`config.mk`:
```
export PLATFORM = ihp-sg13g2
export DESIGN_NAME = psg_write_decoder_flat
export DESIGN_NICKNAME = d
export VERILOG_FILES = /design/src/rtl/psg_write_decoder_if.sv /design/src/rtl/psg_write_decoder.sv /design/src/flat_wrapper.sv
export SDC_FILE = /design/constraint.sdc
export NUM_CORES = 1
export LEC_CHECK = 0
export BUFFER_PORTS_ARGS = -buffer_cell sg13g2_buf_2
export CORE_UTILIZATION = 46
export CTS_CLUSTER_DIAMETER = 150
export DETAILED_ROUTE_END_ITERATION = 10
export GPL_TIMING_DRIVEN = 0
export HOLD_SLACK_MARGIN = 0.02
export PLACE_DENSITY = 0.74
export SYNTH_ARGS = -nofsm -noshare
export SYNTH_HDL_FRONTEND = slang
export SYNTH_SLANG_ARGS = --single-unit
```
`constraint.sdc`:
```
create_clock -name clk -period 1.21 [get_ports clk]
set_input_delay 0.242 -clock clk [delete_from_list [all_inputs] [get_ports clk]]
set_output_delay 0.242 -clock clk [all_outputs]
set_load 0.02 [all_outputs]
```
`src/rtl/psg_write_decoder_if.sv`:
```
// Host-side bus of the SN76489 write port: data pins, /WE strobe, READY and the
// decoded register outputs that feed the tone, noise and attenuator blocks.
interface psg_write_decoder_if #(
  parameter int COUNTER_BITS = 10
);
  // Handshake: the host drops we_n with data_in already valid and holds data_in
  // for at least SYNC_STAGES+2 clocks. Only a falling edge seen while ready=1 is
  // a write; ready stays low for BUSY_CYCLES clocks after every accepted write.
  logic [7:0]              data_in;
  logic                    we_n;
  logic                    ready;
  logic [COUNTER_BITS-1:0] tone_freq_0;
  logic [COUNTER_BITS-1:0] tone_freq_1;
  logic [COUNTER_BITS-1:0] tone_freq_2;
  logic [3:0]              attenuation_0;
  logic [3:0]              attenuation_1;
  logic [3:0]              attenuation_2;
  logic [3:0]              attenuation_3;
  logic [2:0]              noise_control;
  logic                    restart_noise;

  modport master (
    output data_in, we_n,
    input  ready, tone_freq_0, tone_freq_1, tone_freq_2,
    input  attenuation_0, attenuation_1, attenuation_2, attenuation_3,
    input  noise_control, restart_noise
  );

  modport slave (
    input  data_in, we_n,
    output ready, tone_freq_0, tone_freq_1, tone_freq_2,
    output attenuation_0, attenuation_1, attenuation_2, attenuation_3,
    output noise_control, restart_noise
  );
endinterface

```
`src/rtl/psg_write_decoder.sv`:
```
// SN76489 write decoder: synchronises /WE, decodes latch/data bytes into tone
// periods, attenuations and noise control, and paces the host with READY.
module psg_write_decoder #(
  parameter int COUNTER_BITS = 10,
  parameter int SYNC_STAGES  = 2,
  parameter int BUSY_CYCLES  = 32
) (
  input  logic                clk,
  input  logic                rst_n,
  psg_write_decoder_if.slave  bus
);
  localparam int BW = $clog2(BUSY_CYCLES + 1);
  localparam logic [BW-1:0] BUSY_LOAD = BW'(BUSY_CYCLES);

  logic [SYNC_STAGES-1:0]  sync_q;
  logic                    edge_q;
  logic                    we_sync;
  logic                    write_det;
  logic                    accept;

  logic [COUNTER_BITS-1:0] tone_q [0:2];
  logic [COUNTER_BITS-1:0] tone_d [0:2];
  logic [3:0]              att_q  [0:3];
  logic [3:0]              att_d  [0:3];
  logic [2:0]              noise_q, noise_d;
  logic [2:0]              addr_q, addr_d;
  logic                    restart_q, restart_d;
  logic [BW-1:0]           busy_q, busy_d;
  logic                    ready_q, ready_d;
  logic [2:0]              sel;
  logic [1:0]              ch;

  assign we_sync   = sync_q[SYNC_STAGES-1];
  assign write_det = edge_q & ~we_sync;
  assign accept    = write_det & ready_q;

  always_ff @(posedge clk or negedge rst_n) begin
    if (!rst_n) begin
      sync_q <= '1;
      edge_q <= 1'b1;
    end else begin
      sync_q <= {sync_q[SYNC_STAGES-2:0], bus.we_n};
      edge_q <= we_sync;
    end
  end

  // A latch byte carries its own address; a data byte reuses the held one.
  always_comb begin
    tone_d    = tone_q;
    att_d     = att_q;
    noise_d   = noise_q;
    addr_d    = addr_q;
    restart_d = 1'b0;
    busy_d    = busy_q;
    sel       = bus.data_in[7] ? bus.data_in[6:4] : addr_q;
    ch        = sel[2:1];
    if (busy_q != '0) busy_d = busy_q - 1'b1;
    if (accept) begin
      busy_d = BUSY_LOAD;
      if (bus.data_in[7]) addr_d = bus.data_in[6:4];
      if (sel[0]) begin
        att_d[ch] = bus.data_in[3:0];
      end else if (ch == 2'd3) begin
        noise_d   = bus.data_in[2:0];
        restart_d = 1'b1;
      end else if (bus.data_in[7]) begin
        tone_d[ch][3:0] = bus.data_in[3:0];
      end else begin
        tone_d[ch][COUNTER_BITS-1:4] = bus.data_in[5:0];
      end
    end
    ready_d = (busy_d == '0);
  end

  always_ff @(posedge clk or negedge rst_n) begin
    if (!rst_n) begin
      tone_q    <= '{default: '0};
      att_q     <= '{default: 4'hF};
      noise_q   <= 3'b000;
      addr_q    <= 3'b000;
      restart_q <= 1'b0;
      busy_q    <= '0;
      ready_q   <= 1'b1;
    end else begin
      tone_q    <= tone_d;
      att_q     <= att_d;
      noise_q   <= noise_d;
      addr_q    <= addr_d;
      restart_q <= restart_d;
      busy_q    <= busy_d;
      ready_q   <= ready_d;
    end
  end

  assign bus.ready         = ready_q;
  assign bus.tone_freq_0   = tone_q[0];
  assign bus.tone_freq_1   = tone_q[1];
  assign bus.tone_freq_2   = tone_q[2];
  assign bus.attenuation_0 = att_q[0];
  assign bus.attenuation_1 = att_q[1];
  assign bus.attenuation_2 = att_q[2];
  assign bus.attenuation_3 = att_q[3];
  assign bus.noise_control = noise_q;
  assign bus.restart_noise = restart_q;
endmodule

```
`src/flat_wrapper.sv`:
```
// flat-port wrapper written by rule: the top's interface ports become plain ports
module psg_write_decoder_flat 
#(
  parameter int COUNTER_BITS = 10,
  parameter int SYNC_STAGES  = 2,
  parameter int BUSY_CYCLES  = 32
)
  (clk, rst_n, bus_data_in, bus_we_n, bus_ready, bus_tone_freq_0, bus_tone_freq_1, bus_tone_freq_2, bus_attenuation_0, bus_attenuation_1, bus_attenuation_2, bus_attenuation_3, bus_noise_control, bus_restart_noise);
  psg_write_decoder_if #(.COUNTER_BITS(COUNTER_BITS)) bus_i ();
  input  logic clk;
  input  logic rst_n;
  input wire logic [$bits(bus_i.data_in)-1:0] bus_data_in;
  input wire logic [$bits(bus_i.we_n)-1:0] bus_we_n;
  output wire logic [$bits(bus_i.ready)-1:0] bus_ready;
  output wire logic [$bits(bus_i.tone_freq_0)-1:0] bus_tone_freq_0;
  output wire logic [$bits(bus_i.tone_freq_1)-1:0] bus_tone_freq_1;
  output wire logic [$bits(bus_i.tone_freq_2)-1:0] bus_tone_freq_2;
  output wire logic [$bits(bus_i.attenuation_0)-1:0] bus_attenuation_0;
  output wire logic [$bits(bus_i.attenuation_1)-1:0] bus_attenuation_1;
  output wire logic [$bits(bus_i.attenuation_2)-1:0] bus_attenuation_2;
  output wire logic [$bits(bus_i.attenuation_3)-1:0] bus_attenuation_3;
  output wire logic [$bits(bus_i.noise_control)-1:0] bus_noise_control;
  output wire logic [$bits(bus_i.restart_noise)-1:0] bus_restart_noise;
  assign bus_i.data_in = bus_data_in;
  assign bus_i.we_n = bus_we_n;
  assign bus_ready = bus_i.ready;
  assign bus_tone_freq_0 = bus_i.tone_freq_0;
  assign bus_tone_freq_1 = bus_i.tone_freq_1;
  assign bus_tone_freq_2 = bus_i.tone_freq_2;
  assign bus_attenuation_0 = bus_i.attenuation_0;
  assign bus_attenuation_1 = bus_i.attenuation_1;
  assign bus_attenuation_2 = bus_i.attenuation_2;
  assign bus_attenuation_3 = bus_i.attenuation_3;
  assign bus_noise_control = bus_i.noise_control;
  assign bus_restart_noise = bus_i.restart_noise;
  psg_write_decoder #(.COUNTER_BITS(COUNTER_BITS), .SYNC_STAGES(SYNC_STAGES), .BUSY_CYCLES(BUSY_CYCLES)) u_core (.clk(clk), .rst_n(rst_n), .bus(bus_i));
endmodule
```
# ---- Word-level counts from Yosys, hierarchy flattened
# Index checks and enable logic that the tools add are counted.
dict set report word_totals {
  reg_bits 63
  in_bits 11
  output_inout_bits 51
  elab_cells 46
}
dict set report classes {
  add_sub_neg 1
  magnitude_cmp 2
  n_eq_ne 1
  n_mux 16
  bitwise_logic 6
  n_reduce_logical 6
}
# op count
set op_table {}
lappend op_table {{bitwise mux 30 bit} 2}
lappend op_table {{demux 10 bit (select 2 bit)} 2}
lappend op_table {{two-way mux 30 bit} 1}
lappend op_table {{bitwise mux 16 bit} 1}
lappend op_table {{two-way mux 6 bit} 2}
lappend op_table {{two-way mux 10 bit} 1}
lappend op_table {{demux 4 bit (select 2 bit)} 1}
lappend op_table {{two-way mux 4 bit} 2}
lappend op_table {{zero test 6 bit} 1}
lappend op_table {{AND reduction 3 bit} 2}
lappend op_table {{nonzero test 6 bit} 1}
lappend op_table {{subtractor 6 x 1 -> 6 bit (second input constant)} 1}
lappend op_table {{>= comparator 3 bit (second input constant)} 1}
lappend op_table {{< comparator 3 x 1 -> 1 bit (second input constant)} 1}
lappend op_table {{two-way mux 1 bit} 3}
lappend op_table {{two-way mux 3 bit} 1}
lappend op_table {{NOT 1 bit} 3}
lappend op_table {{NOT 2 -> 3 bit} 1}
lappend op_table {{bitwise AND 1 bit} 2}
lappend op_table {{equality test 2 bit (second input constant)} 1}
lappend op_table {{AND reduction 2 bit} 1}
lappend op_table {{logical AND 1 bit} 1}

# ---- Logic depth before layout (Yosys ltp)
# Gate-level depths: netlist of the first run.
dict set report logic_depth {
  depth_word 8
  mapped_depth 6
  depth_no_buf 4
}

# ---- Worst setup path before layout of the first run
# OpenSTA, ideal clock, no wires.
dict set report synth_timing {
  path_type {input to register}
  start {input port bus_data_in[7]}
  end {register u_core.tone_q (netlist bit u_core.bus.tone_freq_0[4])}
  setup_time_ns 0.122
  t_arrival_ns 1.034
  required_ns 1.088
  slack_ns 0.054
  stages 6
  path_buffers 2
  cell_sequence {buf_8 mux2_1 or4_1 buf_4 nor2_2 mux2_1}
}
dict set report synth_between {
  elab_chain_cells 8
  elab_cells_between_ends 15
  cone_classes {order compare (2); eq/ne (1); mux (7); bitwise (3); reduce/logical (2)}
}
# item line
set synth_rtl {}
lappend synth_rtl {{from (decl)} flat_wrapper.sv:12} ;# input wire logic [$bits(bus_i.data_in)-1:0] bus_data_in;
lappend synth_rtl {{two-way mux 3 bit} psg_write_decoder.sv:55} ;# sel = bus.data_in[7] ? bus.data_in[6:4] : addr_q;
lappend synth_rtl {{NOT 2 -> 3 bit (not written as such)} {psg_write_decoder.sv:67, psg_write_decoder.sv:69}}
lappend synth_rtl {{>= comparator 3 bit (not written as such) or < comparator 3 x 1 -> 1 bit (tied branches)} psg_write_decoder.sv:69} ;# tone_d[ch][COUNTER_BITS-1:4] = bus.data_in[5:0];
lappend synth_rtl {{logical AND 1 bit (not written as such)} psg_write_decoder.sv:69}
lappend synth_rtl {{two-way mux 10 bit (not written as such)} psg_write_decoder.sv:69}
lappend synth_rtl {{demux 10 bit (select 2 bit)} psg_write_decoder.sv:69}
lappend synth_rtl {{bitwise mux 30 bit} psg_write_decoder.sv:69}
lappend synth_rtl {{two-way mux 30 bit} psg_write_decoder.sv:66} ;# end else if (bus.data_in[7]) begin
lappend synth_rtl {{to (signal assigned)} psg_write_decoder.sv:85} ;# tone_q <= tone_d;
lappend synth_rtl {{to (decl)} psg_write_decoder.sv:21} ;# logic [COUNTER_BITS-1:0] tone_q [0:2];
# Parallel ways exist; a longest one is shown, timed or not.
# A chain may end at the register's enable or synchronous reset.

# ---- Final worst setup path of the first run
# Same ends and word-level chain as after synthesis.

==> results of run 1 <==
[cell type report]
class	count	area, um^2
clock buffers	17	391.9
flip-flops and latches	63	3086
plain buffers	2	38.10
repair buffers	78	684.0
fillers	518	4108
multi-input cells	113	1557
inverters	24	130.6
clock inverters	1	5.443
[worst reg2reg max path, stage by stage, from the launching register on]
cell and delay, ns:
dfrbpq_1 0.20, mux2_1 0.12, nand3_1 0.25, nor2_2 0.22, mux2_1 0.20
[power by group]
part	total [W]	internal [W]	switching, W
clock network	0.00156	0.000996	0.000563
logic	0.00133	0.000670	0.000662
registers	0.00390	0.00366	0.000234
total	0.00679	0.00533	0.00146
[worst max path at each step]
stage | endpoint | slack (ns)
6_report | u_core.bus.tone_freq_0[4] | 0.09
5_1_grt | u_core.bus.attenuation_2[3] | 0.007
4_1_cts | u_core.bus.attenuation_3[2] | 0.08
3_5_place_dp | u_core.bus.tone_freq_0[9] | -0.26
3_3_place_gp | u_core.bus.attenuation_3[3] | -0.06
2_1_floorplan | u_core.bus.tone_freq_0[4] | 0.05
[state kept, by name (all words and copies together), names as in the netlist, 2 cells and up]
name                      count
u_core.bus.tone_freq_0       10
u_core.bus.tone_freq_1       10
u_core.bus.tone_freq_2       10
u_core.busy_q                 6
u_core.bus.attenuation_0      4
u_core.bus.attenuation_1      4
u_core.bus.attenuation_2      4
u_core.bus.attenuation_3      4
u_core.addr_q                 3
u_core.bus.noise_control      3
u_core.sync_q                 2
[metal layers]
| layer | GRT usage | up-vias | routed length [um] |
|---|---|---|---|
| Metal2 | 0.1506 | 737 | 4287 |
| Metal5 | 0 | - | 0 |
| Metal1 | - | 923 | - |
| Metal4 | 0 | 0 | 29 |
| Metal3 | 0.1109 | 6 | 4026 |
[timing repair]
item | CTS | global route
endpoints found under the setup margin | 0 | 2
hold buffers | 1 | 0
setup buffers | 0 | 3
endpoints found under the hold margin | 1 | 0
[through the flow]
| stage | TNS, ns | utilization | std cells | instance area, um^2 | setup slack [ns] |
|---|---|---|---|---|---|
| final | 0 | 0.5893 | 298 | 5893 | 0.09220 |
| after global routing | 0 | 0.5893 | 298 | 5893 | 0.006583 |
| after CTS | 0 | 0.5871 | 295 | 5871 | 0.08336 |
| after detailed placement | -8.788 | 0.5457 | 276 | 5458 | -0.2581 |
| after global placement | -2.170 | 0.5356 | 262 | 5356 | -0.05856 |
| after floorplan | 0 | - | 202 | 4812 | 0.05405 |
[cell families after synthesis]
group           synth area share
flops                     0.6414
buf+inv                  0.03507
simple gates              0.1029
mux                       0.1998
compound gates           0.02074
[cells in the mapped netlist, types with 2 or more instances]
cell and number:
a21oi_1 3, and2_1 8, dfrbpq_1 63, inv_1 24, mux2_1 53, nand2_1 7
nand2b_1 6, nand3b_1 3, nor2_1 4, nor2_2 8, nor2b_1 2, nor2b_2 2
nor3_1 2, o21ai_1 5, or4_1 3
==> summary.md, run 1 <==
| Metric | Value |
|---|---|
| Avg Inst Size Synth | `23.82 um^2` |
| # diodes | `0` |
| Final setup fails | `0` |
| Post-synth cell types | `24` |
| Final hold vios | `0` |
| RSZ-0062 raised after global routing | `false` |
| Critical Path RT | `1.42 ns` |
| Final wirelength | `around 8300 um` |
| Via count | `about 1.7k` |
| Max cap viols | `0` |
| Die area | `18840 um^2` |
| Fmax | `0.8946 GHz` |
| RR Startpoint | `u_core.addr_q[0]` |
| Worst-Margin Slew | `0.2706 ns` |
| Register area share after synthesis | `0.6414` |
| CP Launch Point | `bus_data_in[7]` |
| Die Ht | `137.3 um` |
| Largest net degree at the start of global routing | `17` |
| Core Region | `10000 um^2` |
| Worst path max stage delay | `0.21 ns` |
| Max Root-Sink Buffers | `2` |
| Initial Utilization | `0.4811` |
| Synth Warn # | `1` |
| Reg2Reg Setup Slack | `0.10 ns` |
| Worst Min Path Start | `bus_data_in[4]` |
| DR WL/cell | `27.99 um` |
| Final Max Slew Viols | `0` |
| Mapped Area | `4812 um^2` |
| Clock-pin slew on the worst setup and hold paths | `approximately 0.03 ns` |
| Synth area leaders | `dfrbpq_1, mux2_1, inv_1, nor2_2, and2_1` |
| Worst r2r path cells | `4` |
| DRC viols | `0` |
| Hold depth | `2` |
| Slowest stage cell, crit path | `mux2_1` |
| Final Wtd Congestion | `0.4987` |
| Setup crit end kind | `flip-flop` |
| Post-synth top flop | `dfrbpq_1` |
| Vias per cell | `5.591` |
| Synth Register Bits | `63` |
| Tapcells | `0` |
| Top delay family on crit path | `multiplexers` |
| Initial drt markers | `58` |
| Hold WS | `0.1348 ns` |
| Fin nets | `310` |
| Commonest cells after routing, fill and taps aside | `dfrbpq_1, buf_2, mux2_1, inv_1` |
| PwrDens | `1152 nW/um^2` |
| Crit Path Class | `input port to flip-flop` |
| CTS tree | `built` |
| Worst hold-check path type | `input port to flip-flop` |
| Final worst path period need | `1.118 ns` |
| GR Overflow Total | `0` |
| Synthesized net count | `213` |
| Hpwl dp | `around 6200 um` |
| Outcome | `finished with violations` |
| I/O pin cnt | `between 60 and 70` |
| # rows | `26` |
| Die width | `137.3 um` |
| Crit path top cell by count | `mux2_1` |
| Hold endpoint | `u_core.bus.tone_freq_0[8]` |
| Worst EP arrival | `1.33 ns` |
| Share of cells above drive strength 1 | `0.3054` |
| Post-synth top area share | `0.6414` |
| # H-tree levels | `4` |
| Skew final | `0.002717 ns` |
| Final ANT Viol Nets | `0` |
| Slew headroom | `0.8921` |
| Top cell type by total area after synthesis | `dfrbpq_1` |
| Violated checks | `fanout limit` |
| CP startpoint kind | `input port` |
| Port buffer count | `60` |
| GRT Overall Usage | `0.06426` |
| Max-fanout violation count | `1` |
| Vias in the first global route | `1942` |
| Root buf cell | `buf_4` |
| Synth Instances | `202` |
| Clock latency on the worst-skew pair | `between 0.3 and 0.4 ns` |
| Period Utilization, post-route | `0.9238` |
| Total power | `about 0.0068 W` |
| Crit path cell chain | `buf_8 > buf_1 > mux2_1 > or4_1 > buf_4 > nor2_2 > mux2_1` |
| CP Depth | `7` |
| Commonest non-fill, non-tap cell in the layout | `dfrbpq_1` |
| First-pass GRT wire length | `13150 um` |
| Max FO, Critical Path | `8` |
| Reg-to-Reg End | `u_core.bus.attenuation_3[2]` |
| LEAKAGE | `292.8 nW` |
| Post_cts resized | `0` |
| Peak VDD IR | `8.827 mV` |
| Num CTS Buffers | `17` |
| Initial DRT Pass Iterations | `4` |
| Sink Count | `63` |
| Crit path buffers/inverters | `3` |
| Initial antenna violation count | `0` |
| P&R area growth vs syn | `22.47%` |
No activity file was read; power rests on OpenSTA's default activity.
==> inputs of run 2 (changes only) <==
==> constraint.sdc (replaced) <==
create_clock -name clk -period 1 [get_ports clk]
set_input_delay 0.2 -clock clk [delete_from_list [all_inputs] [get_ports clk]]
set_output_delay 0.2 -clock clk [all_outputs]
set_load 0.02 [all_outputs]
==> summary.md, run 2 (synthesis gave the netlist of run 1 again) <==
| Metric | Value |
|---|---|
| Final Worst Setup Slack | `-0.05895 ns (-0.1511 ns)` |
| Hold endpoint | `u_core.bus.tone_freq_0[8]` |
| First-pass GRT wire length | `13010 um (-1.1%)` |
| Via count | `1750 (+5.0%)` |
| Critical Path RT | `1.21 ns (-0.21 ns)` |
| Tapcells | `0 (unchanged)` |
| DRC viols | `0 (unchanged)` |
| Initial antenna violation count | `0 (unchanged)` |
| Slew headroom | `0.9075 (+0.01546)` |
| Setup tns final | `-0.4995 ns (-0.4995 ns)` |
| Reg-to-Reg End | `u_core.bus.tone_freq_0[5]` |
| Reg2Reg Setup Slack | `-0.05 ns (-0.15 ns)` |
| RR Startpoint | `u_core.addr_q[0]` |
| Commonest non-fill, non-tap cell in the layout | `buf_2` |
| Sink Count | `63 (unchanged)` |
| Die width | `137.3 um (unchanged)` |
| Commonest cells after routing, fill and taps aside | `buf_2, dfrbpq_1, mux2_1, inv_1, buf_8` |
| Worst-Margin Slew | `0.2318 ns (-0.03877 ns)` |
| Hold depth | `2 (unchanged)` |
| Pre-CTS setup slack | `-0.4331 ns (-0.1749 ns)` |
| Share of cells above drive strength 1 | `0.3355 (+0.03014)` |
| Worst Min Path Start | `bus_data_in[4]` |
| Die area | `18840 um^2 (unchanged)` |
| Skew final | `0.003115 ns (+0.0003984 ns)` |
| CTS tree | `built` |
| Max cap viols | `0 (unchanged)` |
| Die Ht | `137.3 um (unchanged)` |
| Final wirelength | `8367 um (+0.30%)` |
| Outcome | `finished with violations` |
| Max-fanout violation count | `1 (unchanged)` |
| CP startpoint kind | `input port` |
| Final ANT Viol Nets | `0 (unchanged)` |
| Placed inst area | `5472 um^2 (+0.27%)` |
| # rows | `26 (unchanged)` |
| Num CTS Buffers | `17 (unchanged)` |
| Final hold vios | `0 (unchanged)` |
| P&R area growth vs syn | `26.32%` |
| Worst r2r path cells | `6 (+2)` |
| Total power | `0.008249 W (+22%)` |
| Worst EP arrival | `1.27 ns (-0.06 ns)` |
| Max FO, Critical Path | `8 (unchanged)` |
| Period Utilization, post-route | `1.059` |
| Setup crit end kind | `flip-flop` |
| Worst hold-check path type | `input port to flip-flop` |
| # diodes | `0 (unchanged)` |
| Largest net degree at the start of global routing | `17 (unchanged)` |
| RSZ-0062 raised after global routing | `true` |
| Fmax | `0.9443 GHz` |
| I/O pin cnt | `62 (unchanged)` |
| Vias in the first global route | `1918 (-1.2%)` |
| DR WL/cell | `27.25 um (-2.6%)` |
| GRT Overall Usage | `0.06336 (-0.0008962)` |
| Fin area | `6078 um^2 (+3.1%)` |
| GR Overflow Total | `0 (unchanged)` |
| Core Util, Final | `0.6078 (+0.01850)` |
| Core Region | `10000 um^2 (unchanged)` |
| PwrDens | `1357 nW/um^2 (+18%)` |
| Violated checks | `fanout limit, setup timing` |
| Root buf cell | `buf_4` |
| Initial DRT Pass Iterations | `4 (unchanged)` |
| Final worst path period need | `between 1 and 1.5 ns` |
| Final Max Slew Viols | `0 (unchanged)` |
| Crit Path Class | `input port to flip-flop` |
| Fin nets | `319 (+2.9%)` |
| Hpwl dp | `6219 um (+0.11%)` |
| Peak VDD IR | `12.19 mV (+38%)` |
| Clock-pin slew on the worst setup and hold paths | `0.03 ns (about the same)` |
| LEAKAGE | `290.4 nW (-0.84%)` |
| Max Root-Sink Buffers | `2 (unchanged)` |
| Final setup fails | `21 (+21)` |
| Number of filler instances in the final layout | `490 (-5.4%)` |
| # H-tree levels | `4 (unchanged)` |
| Vias per cell | `5.700 (+2.0%)` |
| Port buffer count | `60 (unchanged)` |
| Initial Utilization | `0.4811 (unchanged)` |
| Final Wtd Congestion | `0.4951 (-0.72%)` |
| Initial drt markers | `67 (+16%)` |
| Clock latency on the worst-skew pair | `0.32 ns (about the same)` |
==> run 2: cell types whose count changed in the layout (fill, tap and decap cells not counted), sizes merged <==
| cell | previous run | this run |
|---|---|---|
| buf | 96 | 105 |
==> run 2: worst max path at each step <==
| stage | from | end | slack (ns) | depth (start not counted) |
|---|---|---|---|---|
| 4_1_cts | u_core.addr_q[0] | u_core.bus.tone_freq_0[5] | -0.05 | 6 |
| 3_3_place_gp | rst_n | u_core.bus.tone_freq_0[0] | -0.20 | 1 |
| 6_report | bus_data_in[7] | u_core.bus.tone_freq_0[5] | -0.06 | 8 |
| 3_5_place_dp | bus_data_in[7] | u_core.bus.tone_freq_0[9] | -0.43 | 7 |
| 5_1_grt | u_core.addr_q[0] | u_core.bus.tone_freq_0[6] | -0.08 | 6 |
| 2_1_floorplan | bus_data_in[7] | u_core.bus.tone_freq_0[4] | -0.1 | 6 |
==> run 2: area by class of cell <==
type,instances,area (um^2),share of cell area
clock buffers,17,391.9,0.06448
multi-input cells,113,1562,0.2570
plain buffers,2,68.95,0.01134
inverters,24,130.6,0.02149
repair buffers,87,827.4,0.1361
clock inverters,1,5.443,0.0008955
flip-flops and latches,63,3092,0.5087
==> run 2: stage by stage <==
| stage | instances | hold slack [ns] |
|---|---|---|
| 2_1_floorplan | 202 | 0.1836 |
| 3_3_place_gp | 262 | 0.1853 |
| 3_5_place_dp | 275 | 0.1889 |
| 4_1_cts | 303 | 0.08598 |
| 5_1_grt | 307 | 0.07185 |
| 6_report | 307 | 0.09548 |
==> run 2: critical path, cell delays in order <==
cell and delay, ns:
buf_16 0.05, buf_1 0.17, mux2_1 0.22, or4_1 0.18, buf_8 0.10, nor2_2 0.09, buf_8 0.11, mux2_1 0.15
==> run 2: timing repair <==
action | 4_1_cts | 5_1_grt
pin swaps | 6 | 6
setup endpoints to repair | 49 | 51
endpoints found under the hold margin | 1 | 0
hold buffers | 1 | 0
resized for setup | 3 | 7
setup buffers | 9 | 4
==> run 2: metal layers <==
metal,global-route usage,wire length [um],vias up
Metal1,-,-,941
Metal2,0.1503,4260,787
Metal3,0.1080,3935,22
Metal4,0,171,0
Metal5,0,0,-
==> run 2: power by group <==
part           internal [W]  total, W  switching, W
clock               0.00120   0.00186      0.000657
combinational      0.000844   0.00167      0.000823
sequential          0.00444   0.00472      0.000278
